==> src/rtl/alu_reg_sequencer_if.sv <==
// Command bus for the ALU register sequencer: one command per valid/ready handshake.
interface alu_reg_sequencer_if #(
    parameter int NREG  = 8,
    parameter int WIDTH = 16
);
    localparam int AW = $clog2(NREG);

    logic             cmd_valid;
    logic             cmd_ready;
    logic             cmd_op;
    logic [3:0]       cmd_select;
    logic             cmd_mode;
    logic             cmd_cin;
    logic             cmd_use_carry;
    logic [AW-1:0]    cmd_rs;
    logic [AW-1:0]    cmd_rt;
    logic [AW-1:0]    cmd_rd;
    logic [WIDTH-1:0] cmd_imm;

    modport master (
        output cmd_valid, cmd_op, cmd_select, cmd_mode, cmd_cin, cmd_use_carry,
               cmd_rs, cmd_rt, cmd_rd, cmd_imm,
        input  cmd_ready
    );

    modport slave (
        input  cmd_valid, cmd_op, cmd_select, cmd_mode, cmd_cin, cmd_use_carry,
               cmd_rs, cmd_rt, cmd_rd, cmd_imm,
        output cmd_ready
    );
endinterface

==> src/rtl/alu_reg_sequencer.sv <==
// Operand/write-back sequencer around an external combinational 74181-style ALU:
// latches operands from an 8-entry register file, then writes f/cout back one cycle later.
module alu_reg_sequencer #(
    parameter int NREG  = 8,
    parameter int WIDTH = 16
) (
    input  logic                     clk,
    input  logic                     rst,
    alu_reg_sequencer_if.slave       cmd,
    output logic [WIDTH-1:0]         alu_a,
    output logic [WIDTH-1:0]         alu_b,
    output logic [3:0]               alu_select,
    output logic                     alu_mode,
    output logic                     alu_cin,
    input  logic [WIDTH-1:0]         alu_f,
    input  logic                     alu_cout,
    output logic                     done,
    output logic [WIDTH-1:0]         result,
    output logic                     carry_flag,
    output logic                     zero_flag,
    input  logic [$clog2(NREG)-1:0]  dbg_addr,
    output logic [WIDTH-1:0]         dbg_data
);
    localparam int AW = $clog2(NREG);

    typedef enum logic {IDLE, EXEC} state_t;

    state_t           state;
    state_t           state_next;
    logic             accept;
    logic [WIDTH-1:0] rf [NREG];
    logic             op_p1;
    logic [AW-1:0]    rd_p1;
    logic [WIDTH-1:0] imm_p1;
    logic [WIDTH-1:0] wb_val;

    always_ff @(posedge clk) begin
        if (rst) state <= IDLE;
        else     state <= state_next;
    end

    always_comb begin
        state_next     = state;
        cmd.cmd_ready  = 1'b0;
        accept         = 1'b0;
        case (state)
            IDLE: begin
                cmd.cmd_ready = 1'b1;
                accept        = cmd.cmd_valid;
                if (cmd.cmd_valid) state_next = EXEC;
            end
            EXEC: state_next = IDLE;
            default: state_next = IDLE;
        endcase
    end

    assign wb_val = op_p1 ? imm_p1 : alu_f;

    always_ff @(posedge clk) begin
        if (rst) begin
            for (int i = 0; i < NREG; i++) rf[i] <= '0;
            alu_a      <= '0;
            alu_b      <= '0;
            alu_select <= '0;
            alu_mode   <= 1'b0;
            alu_cin    <= 1'b0;
            op_p1      <= 1'b0;
            rd_p1      <= '0;
            imm_p1     <= '0;
            result     <= '0;
            carry_flag <= 1'b0;
            zero_flag  <= 1'b0;
            done       <= 1'b0;
        end else begin
            done <= 1'b0;
            // Stage p1: operands read from the pre-write register file at the accept edge
            if (accept) begin
                alu_a      <= rf[cmd.cmd_rs];
                alu_b      <= rf[cmd.cmd_rt];
                alu_select <= cmd.cmd_select;
                alu_mode   <= cmd.cmd_mode;
                alu_cin    <= cmd.cmd_use_carry ? carry_flag : cmd.cmd_cin;
                op_p1      <= cmd.cmd_op;
                rd_p1      <= cmd.cmd_rd;
                imm_p1     <= cmd.cmd_imm;
            end
            // Write-back: ALU has settled during EXEC; load-immediate leaves carry alone
            if (state == EXEC) begin
                rf[rd_p1] <= wb_val;
                result    <= wb_val;
                zero_flag <= (wb_val == '0);
                if (!op_p1) carry_flag <= alu_cout;
                done      <= 1'b1;
            end
        end
    end

    assign dbg_data = rf[dbg_addr];
endmodule
==> src/flat_wrapper.sv <==
// flat-port wrapper written by rule: the top's interface ports become plain ports
module alu_reg_sequencer_flat 
#(
    parameter int NREG  = 8,
    parameter int WIDTH = 16
)
  (clk, rst, alu_a, alu_b, alu_select, alu_mode, alu_cin, alu_f, alu_cout, done, result, carry_flag, zero_flag, dbg_addr, dbg_data, cmd_cmd_valid, cmd_cmd_op, cmd_cmd_select, cmd_cmd_mode, cmd_cmd_cin, cmd_cmd_use_carry, cmd_cmd_rs, cmd_cmd_rt, cmd_cmd_rd, cmd_cmd_imm, cmd_cmd_ready);
  alu_reg_sequencer_if #(.NREG(NREG), .WIDTH(WIDTH)) cmd_i ();
  input  logic clk;
  input  logic rst;
  output logic [WIDTH-1:0] alu_a;
  output logic [WIDTH-1:0] alu_b;
  output logic [3:0] alu_select;
  output logic alu_mode;
  output logic alu_cin;
  input  logic [WIDTH-1:0] alu_f;
  input  logic alu_cout;
  output logic done;
  output logic [WIDTH-1:0] result;
  output logic carry_flag;
  output logic zero_flag;
  input  logic [$clog2(NREG)-1:0] dbg_addr;
  output logic [WIDTH-1:0] dbg_data;
  input wire logic [$bits(cmd_i.cmd_valid)-1:0] cmd_cmd_valid;
  input wire logic [$bits(cmd_i.cmd_op)-1:0] cmd_cmd_op;
  input wire logic [$bits(cmd_i.cmd_select)-1:0] cmd_cmd_select;
  input wire logic [$bits(cmd_i.cmd_mode)-1:0] cmd_cmd_mode;
  input wire logic [$bits(cmd_i.cmd_cin)-1:0] cmd_cmd_cin;
  input wire logic [$bits(cmd_i.cmd_use_carry)-1:0] cmd_cmd_use_carry;
  input wire logic [$bits(cmd_i.cmd_rs)-1:0] cmd_cmd_rs;
  input wire logic [$bits(cmd_i.cmd_rt)-1:0] cmd_cmd_rt;
  input wire logic [$bits(cmd_i.cmd_rd)-1:0] cmd_cmd_rd;
  input wire logic [$bits(cmd_i.cmd_imm)-1:0] cmd_cmd_imm;
  output wire logic [$bits(cmd_i.cmd_ready)-1:0] cmd_cmd_ready;
  assign cmd_i.cmd_valid = cmd_cmd_valid;
  assign cmd_i.cmd_op = cmd_cmd_op;
  assign cmd_i.cmd_select = cmd_cmd_select;
  assign cmd_i.cmd_mode = cmd_cmd_mode;
  assign cmd_i.cmd_cin = cmd_cmd_cin;
  assign cmd_i.cmd_use_carry = cmd_cmd_use_carry;
  assign cmd_i.cmd_rs = cmd_cmd_rs;
  assign cmd_i.cmd_rt = cmd_cmd_rt;
  assign cmd_i.cmd_rd = cmd_cmd_rd;
  assign cmd_i.cmd_imm = cmd_cmd_imm;
  assign cmd_cmd_ready = cmd_i.cmd_ready;
  alu_reg_sequencer #(.NREG(NREG), .WIDTH(WIDTH)) u_core (.clk(clk), .rst(rst), .cmd(cmd_i), .alu_a(alu_a), .alu_b(alu_b), .alu_select(alu_select), .alu_mode(alu_mode), .alu_cin(alu_cin), .alu_f(alu_f), .alu_cout(alu_cout), .done(done), .result(result), .carry_flag(carry_flag), .zero_flag(zero_flag), .dbg_addr(dbg_addr), .dbg_data(dbg_data));
endmodule
==> config.mk <==
export PLATFORM = ihp-sg13g2
export DESIGN_NAME = alu_reg_sequencer_flat
export DESIGN_NICKNAME = d
export VERILOG_FILES = /design/src/rtl/alu_reg_sequencer_if.sv /design/src/rtl/alu_reg_sequencer.sv /design/src/flat_wrapper.sv
export SDC_FILE = /design/constraint.sdc
export NUM_CORES = 1
export LEC_CHECK = 0
export BUFFER_PORTS_ARGS = -buffer_cell sg13g2_buf_2
export CORE_MARGIN = 18
export CORE_UTILIZATION = 36
export CTS_CLUSTER_SIZE = 5
export DETAILED_ROUTE_END_ITERATION = 6
export GPL_TIMING_DRIVEN = 0
export SLEW_MARGIN = 0
export SYNTH_ARGS = -nofsm -noshare
export SYNTH_HDL_FRONTEND = slang
export SYNTH_SLANG_ARGS = --single-unit
export TNS_END_PERCENT = 100
==> constraint.sdc <==
create_clock -name clk -period 1.95 [get_ports clk]
set_input_delay 0.4875 -clock clk [delete_from_list [all_inputs] [get_ports clk]]
set_output_delay 0.4875 -clock clk [all_outputs]
set_load 0.005 [all_outputs]
==> ihp-sg13g2_excerpts/config.mk <==
# Excerpt of ihp-sg13g2/config.mk
# The design's config.mk overrides what is set with ?=.
export DONT_USE_CELLS += \
sg13g2_lgcp_1 \
sg13g2_sighold \
sg13g2_slgcp_1 \
sg13g2_dfrbp_2
export CORE_MARGIN ?= 17.5
export PLACE_DENSITY ?= 0.65
export MIN_ROUTING_LAYER    ?= Metal2
export MAX_ROUTING_LAYER    ?= Metal5
==> ihp-sg13g2_excerpts/tech.lef <==
# Excerpt of ihp-sg13g2/lef/sg13g2_tech.lef
LAYER Metal1
  TYPE ROUTING ;
  DIRECTION HORIZONTAL ;
  PITCH 0.42 ;
  WIDTH 0.16 ;
END Metal1
LAYER Metal2
  TYPE ROUTING ;
  DIRECTION VERTICAL ;
  PITCH 0.48 ;
  WIDTH 0.20 ;
END Metal2
LAYER Metal3
  TYPE ROUTING ;
  DIRECTION HORIZONTAL ;
  PITCH 0.42 ;
  WIDTH 0.20 ;
END Metal3
LAYER Metal4
  TYPE ROUTING ;
  DIRECTION VERTICAL ;
  PITCH 0.48 ;
  WIDTH 0.20 ;
END Metal4
LAYER Metal5
  TYPE ROUTING ;
  DIRECTION HORIZONTAL ;
  PITCH 0.42 ;
  WIDTH 0.20 ;
END Metal5
# Excerpt of ihp-sg13g2/lef/sg13g2_stdcell.lef
SITE CoreSite
  CLASS CORE ;
  SIZE 0.48 BY 3.78 ;
END CoreSite
==> ihp-sg13g2_excerpts/setRC.tcl <==
# Excerpt of ihp-sg13g2/setRC.tcl
# kohm/um and pF/um, for estimates until the routed wires are extracted.
set_layer_rc -layer Metal2 -resistance 2.53519E-03 -capacitance 1.69121E-04
set_layer_rc -layer Metal3 -resistance 1.54329E-03 -capacitance 1.82832E-04
set_layer_rc -layer Metal4 -resistance 6.31424E-04 -capacitance 1.66454E-04
set_layer_rc -layer Metal5 -resistance 6.84051E-04 -capacitance 8.57431E-05
set_wire_rc -signal -resistance 2.07259E-03 -capacitance 1.73072E-04
set_wire_rc -clock -resistance 2.48603E-03 -capacitance 1.44812E-04
==> ihp-sg13g2_excerpts/cells.lib <==
/* Excerpt of the cell library that the flow read, with its values unchanged. It holds, for a
   selection of cell families, the type with the most total area after synthesis of run 1. It also
   covers part of the worst setup path after synthesis of run 1. Some of that path's arcs have their
   delay table, with only the index points near the path's slews and loads. Where several tables fit
   an arc's edges, the slowest sets its delay; tables that set no delay on this path are left out.
   Everything else is left out. */
/* ihp-sg13g2/lib/sg13g2_stdcell_typ_1p20V_25C.lib */
library (sg13g2_stdcell_typ_1p20V_25C) {
  delay_model : table_lookup;
  capacitive_load_unit (1,pf);
  leakage_power_unit : "1pW";
  time_unit : "1ns";
  voltage_unit : "1V";
  nom_temperature : 25;
  nom_voltage : 1.2;
  operating_conditions (sg13g2_stdcell_typ_1p20V_25C) {
    process : 1;
    temperature : 25;
    voltage : 1.2;
  }
  lu_table_template (TIMING_DELAY_7x7ds1) {
    variable_1 : input_net_transition;
    variable_2 : total_output_net_capacitance;
  }
  cell (sg13g2_a21oi_1) {
    area : 9.072;
    cell_leakage_power : 114.477;
    pin (Y) {
      direction : "output";
      function : "!((A1*A2)+B1)";
    }
    pin (A1) {
      direction : "input";
      capacitance : 0.00301392;
    }
    pin (A2) {
      direction : "input";
      capacitance : 0.00304949;
    }
    pin (B1) {
      direction : "input";
      capacitance : 0.00287829;
    }
  }
  cell (sg13g2_buf_1) {
    area : 7.2576;
    pin (X) {
      direction : "output";
      function : "A";
      timing () {
        related_pin : "A";
        timing_sense : positive_unate;
        timing_type : combinational;
        cell_rise (TIMING_DELAY_7x7ds1) {
          index_1 ("0.0186, 0.0966, 0.174");
          index_2 ("0.0234, 0.039");
          values ( \
            "0.115315, 0.158891", \
            "0.149228, 0.192875", \
            "0.170779, 0.214343" \
          );
        }
      }
    }
    pin (A) {
      direction : "input";
      capacitance : 0.00226339;
    }
  }
  cell (sg13g2_buf_2) {
    area : 9.072;
    pin (X) {
      direction : "output";
      function : "A";
      timing () {
        related_pin : "A";
        timing_sense : positive_unate;
        timing_type : combinational;
        cell_rise (TIMING_DELAY_7x7ds1) {
          index_1 ("0.0966, 0.174, 0.3294");
          index_2 ("0.078, 0.1296");
          values ( \
            "0.20844, 0.280341", \
            "0.234213, 0.306203", \
            "0.272788, 0.344359" \
          );
        }
      }
    }
    pin (A) {
      direction : "input";
      capacitance : 0.00261926;
    }
  }
  cell (sg13g2_dfrbpq_1) {
    area : 48.9888;
    cell_leakage_power : 510.516;
    pin (Q) {
      direction : "output";
      function : "IQ";
    }
    pin (CLK) {
      direction : "input";
      capacitance : 0.00276968;
    }
    pin (D) {
      direction : "input";
      capacitance : 0.00141962;
    }
    pin (RESET_B) {
      direction : "input";
      capacitance : 0.00508666;
    }
    ff (IQ,IQN) {
      clear : "RESET_B'";
      clocked_on : "CLK";
      next_state : "D";
    }
  }
  cell (sg13g2_mux2_1) {
    area : 18.144;
    pin (X) {
      direction : "output";
      function : "(!S*A0)+(S*A1)";
      timing () {
        related_pin : "A1";
        timing_sense : positive_unate;
        timing_type : combinational;
        cell_fall (TIMING_DELAY_7x7ds1) {
          index_1 ("0.0186, 0.0966");
          index_2 ("0.001, 0.0234");
          values ( \
            "0.0969935, 0.171768", \
            "0.128675, 0.204437" \
          );
        }
      }
    }
    pin (A0) {
      direction : "input";
      capacitance : 0.00278055;
    }
    pin (A1) {
      direction : "input";
      capacitance : 0.00288461;
    }
    pin (S) {
      direction : "input";
      capacitance : 0.00505031;
    }
  }
  cell (sg13g2_mux4_1) {
    area : 38.1024;
    cell_leakage_power : 464.975;
    pin (X) {
      direction : "output";
      function : "(A0*(!S0*!S1))+(A1*(S0*!S1))+(A2*(!S0*S1))+(A3*(S0*S1))";
      timing () {
        related_pin : "S0";
        timing_sense : negative_unate;
        timing_type : combinational;
        when : "(A2 * !A3 * S1)";
        cell_fall (TIMING_DELAY_7x7ds1) {
          index_1 ("0.174, 0.3294, 0.6408");
          index_2 ("0.001, 0.0234");
          values ( \
            "0.259685, 0.3404", \
            "0.296848, 0.377372", \
            "0.352369, 0.433161" \
          );
        }
      }
    }
    pin (A0) {
      direction : "input";
      capacitance : 0.0027824;
    }
    pin (A1) {
      direction : "input";
      capacitance : 0.00275974;
    }
    pin (A2) {
      direction : "input";
      capacitance : 0.00278105;
    }
    pin (A3) {
      direction : "input";
      capacitance : 0.00284281;
    }
    pin (S0) {
      direction : "input";
      capacitance : 0.00824878;
    }
    pin (S1) {
      direction : "input";
      capacitance : 0.00501805;
    }
  }
  cell (sg13g2_nand2_1) {
    area : 7.2576;
    cell_leakage_power : 81.2456;
    pin (Y) {
      direction : "output";
      function : "!(A*B)";
    }
    pin (A) {
      direction : "input";
      capacitance : 0.00288593;
    }
    pin (B) {
      direction : "input";
      capacitance : 0.00297812;
    }
  }
  cell (sg13g2_o21ai_1) {
    area : 9.072;
    cell_leakage_power : 126.64;
    pin (Y) {
      direction : "output";
      function : "!((A1+A2)*B1)";
    }
    pin (A1) {
      direction : "input";
      capacitance : 0.00337155;
    }
    pin (A2) {
      direction : "input";
      capacitance : 0.0033406;
    }
    pin (B1) {
      direction : "input";
      capacitance : 0.00320963;
    }
  }
}
Use of the excerpt's cells after synthesis of run 1
{"lib_cell": "dfrbpq_1", "count": 206, "total_area_um2": 10091.7}
{"lib_cell": "mux4_1", "count": 96, "total_area_um2": 3657.8}
{"lib_cell": "nand2_1", "count": 256, "total_area_um2": 1857.9}
{"lib_cell": "o21ai_1", "count": 178, "total_area_um2": 1614.8}
{"lib_cell": "mux2_1", "count": 49, "total_area_um2": 889.1}
{"lib_cell": "a21oi_1", "count": 59, "total_area_um2": 535.2}
{"lib_cell": "buf_1", "count": 60, "total_area_um2": 435.5}
{"lib_cell": "buf_2", "count": 47, "total_area_um2": 426.4}
{"lib_cell": "other types (18)", "count": 166, "total_area_um2": 1633.0}
{"lib_cell": "total", "count": 1117, "total_area_um2": 21141.4}

Slew, load and delay along the worst setup path after synthesis of run 1
No wires, ideal clock.
{"block": "synth_path_start", "path_type": "input port to output port", "port_arrival_ns": 0.4875}
{"lib_cell": "buf_1", "arc": "A -> X", "edges": "rise -> rise", "in_slew_ns": 0.0000, "output_load_pF": 0.0276, "arc_delay_ns": 0.1191}
{"lib_cell": "buf_2", "arc": "A -> X", "edges": "rise -> rise", "in_slew_ns": 0.1207, "output_load_pF": 0.0983, "arc_delay_ns": 0.2448}
{"lib_cell": "mux4_1", "arc": "S0 -> X", "edges": "rise -> fall", "in_slew_ns": 0.2084, "output_load_pF": 0.0028, "arc_delay_ns": 0.2745}
{"lib_cell": "mux2_1", "arc": "A1 -> X", "edges": "fall -> fall", "in_slew_ns": 0.0407, "output_load_pF": 0.0050, "arc_delay_ns": 0.1194}
{"block": "synth_path_end", "arrival_time_ns": 1.2453, "t_required_ns": 1.4625, "path_slack_ns": 0.2172}

==> metrics.csv, run 1 <==
metric;value;unit
run status;completed;
via count;9776;
die height;278;µm
H-tree depth;3;
Crit-path slowest cell;buf_4;
R2R depth;10;
final setup margin;0.0238;ns
crit-path max cell delay;0.19;ns
# diodes;0;
Gate power share;7.7;%
worst slew pin tran;0.520;ns
CTS tree;done;
number of synthesized register bits;206;
I/O Buffers;119;
post-route insts no fill;1604;
worst hold start;u_core.imm_p1[12]$_SDFFE_PP0P_;
Syn Area/Cell;18.9;µm²
Mapped Area;0.0211;mm²
core area;0.0576;mm²
full die area;0.0775;mm²
GRT Total Usage;9.77;%
critical-path cell list;buf_1 -> buf_1 -> buf_4 -> mux4_1 -> mux2_1 -> buf_2;
initial DRC count;590;
Startpoint Class;input port;
Post-DP HPWL;46400;µm
Psw;0.00218;W
Hold EP;u_core.imm_p1[12]$_SDFFE_PP0P_;
Initial Util;36.7;%
Metal4 WL;1610;µm
Synthesis Warnings;1;
DRT antenna net count;0;
pwr/cell area;461;mW/mm²
crit-path max FO;8;
largest area contributor in the netlist;dfrbpq_1;
Final Cycle Share;98.8;%
number of global-route vias before repair;10200;
chip width;278;µm
area grow syn2layout;27.6;%
# setup viols final;0;
Setup CP Type;input port to output pin;
postcts setup bufs;0;
Max Buffers Root-to-Sink;3;
nets;1654;
share of cells above drive strength 1;16.7;%
via/cell ratio;6.09;
Filler Cell Count;3331;
worst reg-to-reg setup slack;0.13;ns
most frequent cells in the layout;256 x nand2_1, 206 x dfrbpq_1, 206 x tiehi, 178 x o21ai_1, 167 x buf_2;
Area contributors post-synth;dfrbpq_1 48%, mux4_1 17%, nand2_1 8.8%, o21ai_1 7.6%, mux2_1 4.2%;
pins over their fanout limit;0;
hold path depth;2;
Final Slew Violations;0;
Setup Skew;0.0179;ns
FF-to-FF End;u_core.rf[4][4]$_SDFFCE_PN0P_;
leakage;2080;nW
Placed Cells;1545;
distinct cell type count after synthesis;26;
clk slew on worst S/H paths;0.02;ns
Hold-fix buffers, CTS;0;
DRC Markers;0;
max cap viols;0;
worst rel slew slack;79.3;%
routability cong.;0.564;
f_max;519;MHz
Clk pwr share;44.5;%
Detailed Routing Iterations Pass 1;4;
Crit path top cell by count;buf_1;
pre-CTS setup slack;-0.359;ns
Period minus WS final;1.93;ns
# rows;63;
Final Hold Fails;0;
Yosys top cell area share;47.7;%
clk root buf;buf_8;
Internal;0.0103;W
critical path capture point type;output pin;
DR WL/cell;36.3;µm
data arrival time of the critical path;1.44;ns
# resized after CTS;15;
hold crit path type;flop to flop;
part of the power in registers;47.8;%
IR drop worst, VDD;0.0253;V
first-pass GRT wire length;83400;µm
Overall Power;0.0124;W
Crit Reg-Reg Startpoint;u_core.op_p1$_SDFFE_PP0P_;
Seq/Total Area, Yosys;47.7;%
Post-DP Area;0.0245;mm²
required time of the critical path;1.46;ns
wire length on Metal2;27300;µm
clk sinks;206;
largest net degree at the start of global routing;9;
final instance area;0.0270;mm²
io pins;130;
n_taps;0;
commonest non-fill, non-tap cell in the layout;nand2_1;
switching share of power;17.5;%
Mapped Cells;1117;
Metal3 routed WL;29200;µm
grt ovf;0;
initial antenna violation count;0;
clock insertion delay at the later pin of the skew report;0.33;ns
total wire length;58200;µm
RSZ-0062 raised after global routing;no;
Num CTS Buffers;51;
-- sequential cells by signal (all words and copies together), names as in the netlist --
| name | flops |
|---|---|
| u_core.rf | 128 |
| u_core.alu_a | 16 |
| u_core.zero_flag | 1 |
| u_core.alu_mode | 1 |
| u_core.alu_select | 4 |
| u_core.carry_flag | 1 |
| u_core.result | 16 |
| u_core.rd_p1 | 3 |
| u_core.alu_b | 16 |
| u_core.alu_cin | 1 |
| u_core.op_p1 | 1 |
| u_core.done | 1 |
| u_core.imm_p1 | 16 |
| u_core.state | 1 |
-- Yosys cell counts (all sizes together) --
master	n
nand3	1
or2	2
nor2b	17
or4	1
dfrbpq	206
nor4	6
o21ai	178
a21oi	59
tiehi	1
buf	121
nand2	270
nand3b	2
nor3	23
mux2	49
a21o	1
nand2b	42
mux4	96
nor2	38
inv	4
-- logic make-up (layout without fill, tap and decap cells) --
| family | Yosys count | count (layout) | synth area share [%] |
|---|---|---|---|
| compound gates | 238 | 238 | 10.2 |
| flops | 206 | 206 | 47.7 |
| simple gates | 402 | 402 | 15.2 |
| other cells | 1 | 206 | 0.0343 |
| buf+inv | 125 | 407 | 5.31 |
| mux | 145 | 145 | 21.5 |
-- worst max-delay path by stage --
stage	start	end	slack, ns
final	dbg_addr[0]	dbg_data[13]	0.02
after global routing	u_core.op_p1$_SDFFE_PP0P_	u_core.result[0]$_SDFFE_PP0P_	0.0004
after CTS	dbg_addr[2]	dbg_data[14]	0.01
after detailed placement	dbg_addr[2]	dbg_data[13]	-0.36
after global placement	dbg_addr[2]	dbg_data[14]	-0.09
after floorplan	dbg_addr[2]	dbg_data[0]	0.22
-- per-stage QoR --
stage / setup TNS (ns) / utilization, % / hold WS, ns
finish: 0 / 46.8 / 0.297
global route: 0 / 46.8 / 0.305
CTS: 0 / 46.8 / 0.297
detailed placement: -4.78 / 42.5 / 0.290
global placement: -0.911 / 41.2 / 0.287
floorplan: 0 / - / 0.278
-- routing by layer --
metal   track usage [%]  part of all wire [%]  up-vias
Metal5           0.0625                  0.31        -
Metal4           0.0892                   2.8       14
Metal3             17.7                    50      245
Metal2             21.5                    47     4564
Metal1                -                     -     4953
-- power by group through the flow --
stage	Sequential [W]	Combinational [W]	Clock, W
after floorplan	0.00597	0.000587	0
after global placement	0.00598	0.000859	0
after detailed placement	0.00598	0.000937	0
after CTS	0.00594	0.000944	0.00555
after global routing	0.00595	0.00103	0.00572
final	0.00594	0.000956	0.00554
-- worst max-delay path: cells and delay by family --
kind | cells | cell delay [ns]
muxes | 2 | 0.34
buffers and inverters | 4 | 0.61
-- layout make-up --
class	instances	area, µm²	area share [%]
repair buffers	223	1910	7.07
clock buffers	58	2410	8.95
flip-flops and latches	206	10100	37.4
inverters	4	21.8	0.0807
plain buffers	121	1120	4.14
tie cells	206	1500	5.54
multi-input cells	785	9920	36.8
clock inverters	1	5.44	0.0202
(Power assumes the default switching activity.)
==> inputs of run 2 (changes only) <==
--- a/config.mk
+++ b/config.mk
@@ -11,6 +11,7 @@
 export CTS_CLUSTER_SIZE = 5
 export DETAILED_ROUTE_END_ITERATION = 6
 export GPL_TIMING_DRIVEN = 0
+export MAX_ROUTING_LAYER = Metal4
 export SLEW_MARGIN = 0
 export SYNTH_ARGS = -nofsm -noshare
 export SYNTH_HDL_FRONTEND = slang
==> constraint.sdc (replaced) <==
create_clock -name clk -period 1.95 [get_ports clk]
set_input_delay 0.4875 -clock clk [delete_from_list [all_inputs] [get_ports clk]]
set_output_delay 0.4875 -clock clk [all_outputs]
set_load 0.1 [all_outputs]
==> run 2 against run 1 <==
Compared with the run above:
- the run now ends with negative setup slack unresolved
- critical endpoint is now dbg_data[12]
- combinational power increased by 30%
- largest cell class unchanged
- global-route usage is 3.8 points higher
- critical path type unchanged
- sequential share of layout area down 0.20 points
- highest routed layer is now Metal4
==> metrics.csv, run 2 (synthesized netlist as in run 1, its figures left out) <==
metric;value;unit
run status;complete, but fails checks;
failing checks;negative setup slack;
Post-DP HPWL;46900;µm
clk slew on worst S/H paths;0.02;ns
data arrival time of the critical path;1.46;ns
hold crit path type;flop to flop;
share of cells above drive strength 1;18.0;%
Crit-path slowest cell;mux4_1;
leakage;2090;nW
core area;0.0576;mm²
worst hold slack;0.297;ns
crit-path max cell delay;0.24;ns
Filler Cell Count;3283;
pwr/cell area;470;mW/mm²
Metal4 WL;1890;µm
grt ovf;0;
commonest non-fill, non-tap cell in the layout;nand2_1;
initial DRC count;530;
clk root buf;buf_8;
Period minus WS final;1.95;ns
hold path depth;2;
Final Hold Fails;0;
clk sinks;206;
Overall Power;0.0127;W
Clk pwr share;43.6;%
RSZ-0062 raised after global routing;yes;
# rows;63;
area of the multi-input gates;0.00995;mm²
DR WL/cell;36.7;µm
number of global-route vias before repair;10100;
part of the power in registers;46.6;%
CP top delay family;buffers and inverters;
routability cong.;0.702;
most frequent cells in the layout;256 x nand2_1, 206 x dfrbpq_1, 206 x tiehi, 178 x o21ai_1, 154 x buf_2;
DRC Markers;0;
die height;278;µm
Util after Layout;47.1;%
largest net degree at the start of global routing;9;
CP Depth;6;
Initial Util;36.7;%
Max Buffers Root-to-Sink;3;
switching share of power;19.5;%
Psw;0.00248;W
n_taps;0;
critical path buffer and inverter count;4;
Crit path top cell by count;buf_4;
f_max;513;MHz
Metal3 routed WL;29700;µm
Gate power share;9.7;%
required time of the critical path;1.46;ns
area grow syn2layout;28.3;%
clock insertion delay at the later pin of the skew report;0.32;ns
worst slew pin tran;0.511;ns
crit-path max FO;8;
IR drop worst, VDD;0.00629;V
# setup viols final;1;
critical path capture point type;output pin;
initial antenna violation count;0;
H-tree depth;3;
first-pass GRT wire length;83600;µm
Setup Skew;0.0112;ns
Detailed Routing Iterations Pass 1;5;
I/O Buffers;119;
GRT Total Usage;13.6;%
Num CTS Buffers;51;
via/cell ratio;6.13;
final setup margin;-0.00101;ns
worst rel slew slack;79.6;%
chip width;278;µm
Hold-fix buffers, CTS;0;
Post-DP Area;0.0245;mm²
wire length on Metal2;27200;µm
Setup CP Type;input port to output pin;
Final Cycle Share;100;%
full die area;0.0775;mm²
total wire length;58800;µm
critical-path cell list;buf_2 -> buf_4 -> buf_8 -> mux4_1 -> mux2_2 -> buf_4;
DRT antenna net count;0;
final instance area;0.0271;mm²
via count;9840;
io pins;130;
R2R depth;10;
max cap viols;0;
# diodes;0;
Largest register FFs;128;
Final Slew Violations;0;
Internal;0.0103;W
Sequential cell area;0.0101;mm²
pins over their fanout limit;0;
nets;1654;
Startpoint Class;input port;
register bank with the most flops;u_core.rf;
CTS tree;done;
run 2: changes by cell type in the layout (fill, tap and decap cells not counted):
cell,change
mux2_1,-16
mux2_2,+16
buf_4,+15
buf_2,-13
buf_1,-4
buf_8,+2
run 2: layout make-up:
type                            count  area share (%)
Inverter                            4          0.0803
Multi-Input combinational cell    785            36.7
Sequential cell                   206            37.2
Buffer                            121            4.21
Clock inverter                      1          0.0201
Timing Repair Buffer              223            7.37
Tie cell                          206            5.51
Clock buffer                       58            8.90
run 2: power groups by stage:
stage / Combinational (W) / Sequential, W / Clock [W]
6_report: 0.00124 / 0.00594 / 0.00556
2_1_floorplan: 0.000607 / 0.00622 / 0
5_1_grt: 0.00131 / 0.00595 / 0.00575
3_5_place_dp: 0.00122 / 0.00599 / 0
4_1_cts: 0.00123 / 0.00594 / 0.00556
3_3_place_gp: 0.00114 / 0.00598 / 0
run 2: path summary, 6_finish.rpt:
kind / from / endpoint / slack [ns]
setup / recovery: dbg_addr[2] / dbg_data[12] / -0.001
hold / removal: u_core.imm_p1[12]$_SDFFE_PP0P_ / u_core.imm_p1[12]$_SDFFE_PP0P_ / 0.30
setup reg to reg: u_core.op_p1$_SDFFE_PP0P_ / u_core.result[0]$_SDFFE_PP0P_ / 0.15
hold reg to reg: u_core.imm_p1[12]$_SDFFE_PP0P_ / u_core.imm_p1[12]$_SDFFE_PP0P_ / 0.30
run 2: worst register-to-register path: stages (launching register included):
cell	delay, ns
dfrbpq_1	0.17
buf_4	0.11
buf_4	0.11
buf_1	0.22
buf_4	0.18
buf_1	0.21
mux2_1	0.25
buf_2	0.12
buf_1	0.18
nor2_1	0.10
nor3_1	0.05
run 2: through the flow:
stage | setup WS (ns) | setup TNS (ns) | instances
floorplan | 0.0566 | 0 | 1322
global placement | -0.197 | -2.83 | 1441
detailed placement | -0.518 | -6.92 | 1545
CTS | 0.00482 | 0 | 1604
global route | -0.0196 | -0.0917 | 1604
finish | -0.00101 | -0.00101 | 1604
run 2: routing by layer:
metal | GRT usage, % | up-vias | part of all wire (%)
Metal1 | - | 4955 | -
Metal4 | 0.217 | 0 | 3.2
Metal3 | 17.9 | 252 | 51
Metal5 | - | - | 0
Metal2 | 21.5 | 4633 | 46
run 2: timing repair:
action	4_1_cts	5_1_grt
resized for setup	34	9
setup endpoints to repair	14	12
pin swaps	0	0
setup buffers	0	0
